File: config.mk
export PLATFORM = ihp-sg13g2
export DESIGN_NAME = exe_stage_module
export DESIGN_NICKNAME = d
export VERILOG_FILES = /design/src/rtl/exe_stage_module.sv
export SDC_FILE = /design/constraint.sdc
export NUM_CORES = 2
export LEC_CHECK = 0
export BUFFER_PORTS_ARGS = -buffer_cell sg13g2_buf_2
export CELL_PAD_IN_SITES_DETAIL_PLACEMENT = 0
export CELL_PAD_IN_SITES_GLOBAL_PLACEMENT = 1
export CORE_ASPECT_RATIO = 0.8
export CORE_MARGIN = 20
export CORE_UTILIZATION = 49
export DETAILED_ROUTE_END_ITERATION = 7
export GPL_TIMING_DRIVEN = 0
export HOLD_SLACK_MARGIN = 0.15
export PLACE_DENSITY = 0.83
export SYNTH_ARGS = -nofsm -noshare
export SYNTH_HDL_FRONTEND = slang
export SYNTH_SLANG_ARGS = --single-unit
File: constraint.sdc
create_clock -name clk -period 6.1 [get_ports clk]
set_clock_uncertainty 0.05 [all_clocks]
set_input_delay 0.61 -clock clk [delete_from_list [all_inputs] [get_ports clk]]
set_output_delay 0.61 -clock clk [all_outputs]
set_load 0.02 [all_outputs]
File: src/rtl/exe_stage_module.sv
// rtl/exe_stage_module.sv - ARM execute stage with EX/MEM pipeline register
//
// Computes Val2 (immediate rotate, load/store offset or shifted Rm), the ALU
// result, the new NZCV flags and the branch target, then registers result,
// store data, destination and memory/write-back controls for the memory stage.
//
// Optional build macro: MUL_ITERATIVE_EN
//   defined   : 32-step radix-2 shift-add multiplier, stalls upstream while busy
//   undefined : single-cycle combinational multiply, stall_out tied low
//
// Ports:
//   clk, rst (async, active-low)
//   PC_in, signed_immediate_in       -> branch_address_out, branch_taken_out
//   reg_file_in1/2, shift_operand_in,
//   immediate_in, execute_command_in,
//   status_reg_in, is_mul_in         -> status_bits_out, status_write_en_out
//   mem_read/write_en_in, wb_enable_in,
//   dest_reg_in                      -> registered *_out to memory stage
//   stall_out                        -> upstream hold request
module exe_stage_module #(
    parameter int ADDRESS_LEN          = 32,
    parameter int REGISTER_LEN         = 32,
    parameter int REG_ADDRESS_LEN      = 4,
    parameter int EXECUTE_COMMAND_LEN  = 4,
    parameter int SIGNED_IMMEDIATE_LEN = 24,
    parameter int SHIFT_OPERAND_LEN    = 12
) (
    input  logic                            clk,
    input  logic                            rst,
    input  logic [ADDRESS_LEN-1:0]          PC_in,
    input  logic                            mem_read_en_in,
    input  logic                            mem_write_en_in,
    input  logic                            wb_enable_in,
    input  logic                            immediate_in,
    input  logic                            branch_taken_in,
    input  logic                            status_write_enable_in,
    input  logic                            is_mul_in,
    input  logic [EXECUTE_COMMAND_LEN-1:0]  execute_command_in,
    input  logic [REGISTER_LEN-1:0]         reg_file_in1,
    input  logic [REGISTER_LEN-1:0]         reg_file_in2,
    input  logic [REG_ADDRESS_LEN-1:0]      dest_reg_in,
    input  logic [SIGNED_IMMEDIATE_LEN-1:0] signed_immediate_in,
    input  logic [SHIFT_OPERAND_LEN-1:0]    shift_operand_in,
    input  logic [3:0]                      status_reg_in,
    output logic                            branch_taken_out,
    output logic [ADDRESS_LEN-1:0]          branch_address_out,
    output logic [3:0]                      status_bits_out,
    output logic                            status_write_en_out,
    output logic                            stall_out,
    output logic [REGISTER_LEN-1:0]         alu_result_out,
    output logic [REGISTER_LEN-1:0]         store_data_out,
    output logic [REG_ADDRESS_LEN-1:0]      dest_reg_out,
    output logic                            mem_read_en_out,
    output logic                            mem_write_en_out,
    output logic                            wb_enable_out
);

    localparam int MSB = REGISTER_LEN - 1;

    // Branch target: PC+4 plus the word offset
    assign branch_taken_out   = branch_taken_in;
    assign branch_address_out = PC_in + {{(ADDRESS_LEN-SIGNED_IMMEDIATE_LEN-2){signed_immediate_in[SIGNED_IMMEDIATE_LEN-1]}},
                                         signed_immediate_in, 2'b00};

    // Val2 generation
    logic [REGISTER_LEN-1:0]   w_imm_ext;
    logic [2*REGISTER_LEN-1:0] w_imm_rot2;
    logic [2*REGISTER_LEN-1:0] w_rm_rot2;
    logic [4:0]                w_rot_amt;
    logic [4:0]                w_shift_amt;
    logic [REGISTER_LEN-1:0]   w_val2;

    assign w_imm_ext   = {{(REGISTER_LEN-8){1'b0}}, shift_operand_in[7:0]};
    assign w_rot_amt   = {shift_operand_in[11:8], 1'b0};
    assign w_shift_amt = shift_operand_in[11:7];
    // Rotate right by shifting a doubled copy; the low half is the rotated word
    assign w_imm_rot2  = {w_imm_ext, w_imm_ext} >> w_rot_amt;
    assign w_rm_rot2   = {reg_file_in2, reg_file_in2} >> w_shift_amt;

    always_comb begin
        w_val2 = '0;
        if (immediate_in) begin
            w_val2 = w_imm_rot2[MSB:0];
        end else if (mem_read_en_in || mem_write_en_in) begin
            w_val2 = {{(REGISTER_LEN-SHIFT_OPERAND_LEN){1'b0}}, shift_operand_in};
        end else begin
            case (shift_operand_in[6:5])
                2'b00:   w_val2 = reg_file_in2 << w_shift_amt;
                2'b01:   w_val2 = reg_file_in2 >> w_shift_amt;
                2'b10:   w_val2 = $unsigned($signed(reg_file_in2) >>> w_shift_amt);
                default: w_val2 = w_rm_rot2[MSB:0];
            endcase
        end
    end

    // Multiplier
    logic [REGISTER_LEN-1:0] w_product;
    logic                    w_mul_sel;

`ifdef MUL_ITERATIVE_EN
    typedef enum logic [1:0] {S_IDLE, S_BUSY, S_DONE} state_t;

    state_t                  r_state;
    state_t                  w_next_state;
    logic [REGISTER_LEN-1:0] r_mcand;
    logic [REGISTER_LEN-1:0] r_mplier;
    logic [REGISTER_LEN-1:0] r_product;
    logic [4:0]              r_count;

    always_ff @(posedge clk or negedge rst) begin
        if (!rst) begin
            r_state <= S_IDLE;
        end else begin
            r_state <= w_next_state;
        end
    end

    always_comb begin
        w_next_state = r_state;
        case (r_state)
            S_IDLE:  if (is_mul_in) w_next_state = S_BUSY;
            S_BUSY:  if (r_count == 5'd31) w_next_state = S_DONE;
            default: w_next_state = S_IDLE;
        endcase
    end

    always_ff @(posedge clk or negedge rst) begin
        if (!rst) begin
            r_mcand   <= '0;
            r_mplier  <= '0;
            r_product <= '0;
            r_count   <= '0;
        end else if (r_state == S_IDLE && is_mul_in) begin
            r_mcand   <= reg_file_in1;
            r_mplier  <= reg_file_in2;
            r_product <= '0;
            r_count   <= '0;
        end else if (r_state == S_BUSY) begin
            if (r_mplier[0]) begin
                r_product <= r_product + r_mcand;
            end
            r_mcand  <= r_mcand << 1;
            r_mplier <= r_mplier >> 1;
            r_count  <= r_count + 5'd1;
        end
    end

    assign w_product = r_product;
    // DONE selects the product even if is_mul_in dropped during BUSY
    assign w_mul_sel = (r_state == S_DONE);
    // Gated by rst so the stall releases the moment reset is asserted
    assign stall_out = rst & (((r_state == S_IDLE) & is_mul_in) | (r_state == S_BUSY));
`else
    assign w_product = reg_file_in1 * reg_file_in2;
    assign w_mul_sel = is_mul_in;
    assign stall_out = 1'b0;
`endif

    // ALU and flags
    logic [REGISTER_LEN:0]   w_sum;
    logic [REGISTER_LEN-1:0] w_alu;
    logic                    w_c;
    logic                    w_v;
    logic                    w_keep_flags;

    always_comb begin
        w_sum        = '0;
        w_alu        = '0;
        w_c          = status_reg_in[1];
        w_v          = status_reg_in[0];
        w_keep_flags = 1'b0;
        case (execute_command_in)
            4'b0001: w_alu = w_val2;
            4'b1001: w_alu = ~w_val2;
            4'b0010, 4'b0011: begin
                w_sum = {1'b0, reg_file_in1} + {1'b0, w_val2}
                      + {{REGISTER_LEN{1'b0}}, (execute_command_in[0] & status_reg_in[1])};
                w_alu = w_sum[MSB:0];
                w_c   = w_sum[REGISTER_LEN];
                w_v   = (reg_file_in1[MSB] == w_val2[MSB]) && (w_alu[MSB] != reg_file_in1[MSB]);
            end
            4'b0100, 4'b0101: begin
                // a - b - borrow == a + ~b + carry_in, carry_in = 1 for SUB, C for SBC
                w_sum = {1'b0, reg_file_in1} + {1'b0, ~w_val2}
                      + {{REGISTER_LEN{1'b0}}, (execute_command_in[0] ? status_reg_in[1] : 1'b1)};
                w_alu = w_sum[MSB:0];
                w_c   = w_sum[REGISTER_LEN];
                w_v   = (reg_file_in1[MSB] != w_val2[MSB]) && (w_alu[MSB] != reg_file_in1[MSB]);
            end
            4'b0110: w_alu = reg_file_in1 & w_val2;
            4'b0111: w_alu = reg_file_in1 | w_val2;
            4'b1000: w_alu = reg_file_in1 ^ w_val2;
            default: w_keep_flags = 1'b1;
        endcase
        if (w_mul_sel) begin
            w_alu        = w_product;
            w_c          = status_reg_in[1];
            w_v          = status_reg_in[0];
            w_keep_flags = 1'b0;
        end
    end

    assign status_bits_out     = w_keep_flags ? status_reg_in : {w_alu[MSB], (w_alu == '0), w_c, w_v};
    assign status_write_en_out = status_write_enable_in & ~stall_out;

    // EX/MEM register: a stall inserts a bubble and holds the data fields
    logic [REGISTER_LEN-1:0]    r_alu_result;
    logic [REGISTER_LEN-1:0]    r_store_data;
    logic [REG_ADDRESS_LEN-1:0] r_dest_reg;
    logic                       r_mem_read_en;
    logic                       r_mem_write_en;
    logic                       r_wb_enable;

    always_ff @(posedge clk or negedge rst) begin
        if (!rst) begin
            r_alu_result   <= '0;
            r_store_data   <= '0;
            r_dest_reg     <= '0;
            r_mem_read_en  <= 1'b0;
            r_mem_write_en <= 1'b0;
            r_wb_enable    <= 1'b0;
        end else if (stall_out) begin
            r_mem_read_en  <= 1'b0;
            r_mem_write_en <= 1'b0;
            r_wb_enable    <= 1'b0;
        end else begin
            r_alu_result   <= w_alu;
            r_store_data   <= reg_file_in2;
            r_dest_reg     <= dest_reg_in;
            r_mem_read_en  <= mem_read_en_in;
            r_mem_write_en <= mem_write_en_in;
            r_wb_enable    <= wb_enable_in;
        end
    end

    assign alu_result_out   = r_alu_result;
    assign store_data_out   = r_store_data;
    assign dest_reg_out     = r_dest_reg;
    assign mem_read_en_out  = r_mem_read_en;
    assign mem_write_en_out = r_mem_write_en;
    assign wb_enable_out    = r_wb_enable;

endmodule

==> results.md <==
* DP Wirelength at 180000 um
* # fillers at 6960
* Top sig layer: Metal5
* Clock root buffer: buf_16
* Crit-path max cell delay at 340 ps
* Layout cell share with drive strength beyond 1 at 0.118
* RSZ-0062 raised after global routing: yes
* Starting Density at 0.500
* Wire length on Metal4 at 24100 um
* DP Cell Count at 6077
* H-Tree Depth at 4
* Die Ht at 356 um
* Worst Max-Slew Pin Slew at 656 ps
* Pre-antenna DRT Iters at 5
* GRT Total Usage at 0.183
* Tap Cells at 0
* Critical path launch point type: primary input
* Worst Hold End: dest_reg_out[1]
* Initial antenna violation count at 0
* Setup CP Type: primary input to output pin
* Max FO, Critical Path at 8
* Slack of the critical path at -1010 ps
* Row cnt at 82
* Register area share after synthesis at 0.0570
* Largest net degree at the start of global routing at 17
* Area grow syn2layout at 22.2%
* Post-synth top area share at 0.193
* Fin crit share at 1.17
* Place WS at -2400 ps
* Via-per-instance ratio at 6.61
* Status: complete, but fails checks
* Max-slew violations at 0
* CP Launch Point: reg_file_in1[2]
* Routability Congestion at 0.629
* DRC Markers at 0
* Yosys top cell by area: xnor2_1
* Avg Cell Area, Syn at 11.0 sq um
* Sequential Area at 0.00348 sq mm
* 1st-iter DRT viols at 3653
* Max-Slew Margin vs Limit at 0.739
* Num CTS Buffers at 17
* Vias in the first global route at 41900
* CTS Buffer Depth at 2
* Hold depth at 1
* Cell area after synthesis at 0.0610 sq mm
* # setup viols final at 5
* TritonCTS clock tree: done
* Cell Count, Final, Fillers Out at 6711
* Worst Path Required at 5440 ps
* CP Capture Type: output pin
* DIE WIDTH at 435 um
* Worst-path clk slew at 30 ps
* DRT Metal2 WL at 88600 um
* Via count at 44300
* Clock sink count at 71
* Final Critical Period at 7110 ps
* GRT overflow at 0
* Worst hold start: dest_reg_in[1]
* Cells after synthesis at 5553
* Synth warn at 1
* Post-Syn Nets at 5706
* Post-route ant nets at 0
* Most used cell along the critical path: o21ai_1
* FF+latch count, synth at 71
* Area taken by multi-input logic gates at 0.0517 sq mm
* Worst endpoint data arrival time at 6450 ps
* Fmax at 0.141 GHz
* Average wire per standard cell at 33.6 um
* Routed wl Metal3 at 107000 um
* Nets@finish at 6852
* Synth area leaders: xnor2_1, nand2_1, o21ai_1
* Die area at 0.155 sq mm
* Max-Cap Viols at 0
* Port Buf Inserts at 202
* Hold Violations, Final at 0
* Slowest-stage cell, CP: xnor2_1
* First-pass GRT wire length at 323000 um
* Core box area at 0.122 sq mm
* Max-fanout violation count at 2
* I/O pin count at 263
* Violated checks: fanout limit, setup timing
* Synth unique cells at 36
* DRT Wirelength at 226000 um
* Hold Path Class: primary input to register
## placed cells by master (no fill, tap or decap), types with 78 or more instances in the layout
cell / instances
and2_1: 187
nand3_1: 109
buf_8: 109
buf_1: 1062
a221oi_1: 94
a22oi_1: 114
o21ai_1: 557
nand2b_1: 107
buf_4: 78
a21oi_1: 313
buf_2: 396
or2_1: 143
xor2_1: 249
nor2_1: 436
a21o_1: 109
mux2_1: 117
inv_1: 150
nand2_1: 928
buf_16: 78
xnor2_1: 813
## per-layer routing
layer	vias to the layer above	track usage
Metal1	20800	-
Metal2	20100	0.371
Metal3	3050	0.325
Metal4	352	0.0318
Metal5	-	0.00815
## area by class of cell
| type | count | share of cell area |
|---|---|---|
| multi-input cells | 4758 | 0.693 |
| repair buffers | 1152 | 0.155 |
| plain buffers | 554 | 0.0835 |
| flip-flops and latches | 71 | 0.0466 |
| inverters | 144 | 0.0106 |
| clock buffers | 17 | 0.0103 |
| clock inverters | 9 | 0.000657 |
| diodes | 5 | 0.000365 |
| tie cells | 1 | 0.0000973 |
## sequential cells by signal, indices dropped and copies added, names as in the netlist
name,flops
dest_reg_out,4
alu_result_out,32
wb_enable_out,1
mem_write_en_out,1
store_data_out,32
mem_read_en_out,1
## how the worst max path moves through the flow
stage	slack, ps	endpoint	cells after the start
6_report	-1010	status_bits_out[2]	47
4_1_cts	-600	status_bits_out[2]	45
5_1_grt	-1310	status_bits_out[2]	47
3_3_place_gp	-1360	status_bits_out[2]	38
3_5_place_dp	-2400	status_bits_out[2]	46
2_1_floorplan	480	status_bits_out[2]	36
## repair_timing
item | CTS | global route
pin swaps | 229 | 105
resized for setup | 548 | 62
setup buffers | 638 | 78
endpoints found under the setup margin | 15 | 13
hold buffers | 0 | 0
## cells by family (layout without fill, tap and decap cells)
family | count (synthesis) | after routing | synth area share
AOI/OAI and AO/OA | 1233 | 1233 | 0.203
xor gates and xnor gates | 1062 | 1062 | 0.253
buffers and inverters | 723 | 1876 | 0.105
DFF | 71 | 71 | 0.0570
muxes | 185 | 185 | 0.0766
other | 1 | 6 | 0.000119
and+or+nand+nor | 2278 | 2278 | 0.306
## synth_stat cells, drive strengths merged
library cell and instances:
buf 579, xor2 249, xnor2 813, nor2b 67, or4 13, and2 189
nor2 449, and3 30, a221oi 94, dfrbpq 71, inv 144, nand3b 14
mux2 119, nand2b 108, nor3 74, tielo 1, nand2 962, nand3 109
a22oi 114, or2 143, nand4 68, and4 18, a21oi 354, or3 14
mux4 66, o21ai 557, nor4 20, a21o 114
## critical path: cells and delay by family
| family | cells | cell delay [ps] |
|---|---|---|
| AOI/OAI and AO/OA | 20 | 2490 |
| buffers and inverters | 19 | 1880 |
| and+or+nand+nor | 6 | 1010 |
| xor gates and xnor gates | 2 | 440 |
## metrics by stage
step / setup TNS [ps] / instance area, sq um / hold slack (ps) / utilization
2_1_floorplan: 0 / 61000 / 592 / -
3_3_place_gp: -5060 / 62900 / 651 / 0.515
3_5_place_dp: -19600 / 65200 / 652 / 0.534
4_1_cts: -2620 / 74200 / 343 / 0.607
5_1_grt: -4870 / 74600 / 349 / 0.610
6_report: -3410 / 74600 / 414 / 0.611
Power is not shown: default switching activity piles up to over one toggle a cycle in this logic, so the estimate is an artifact.
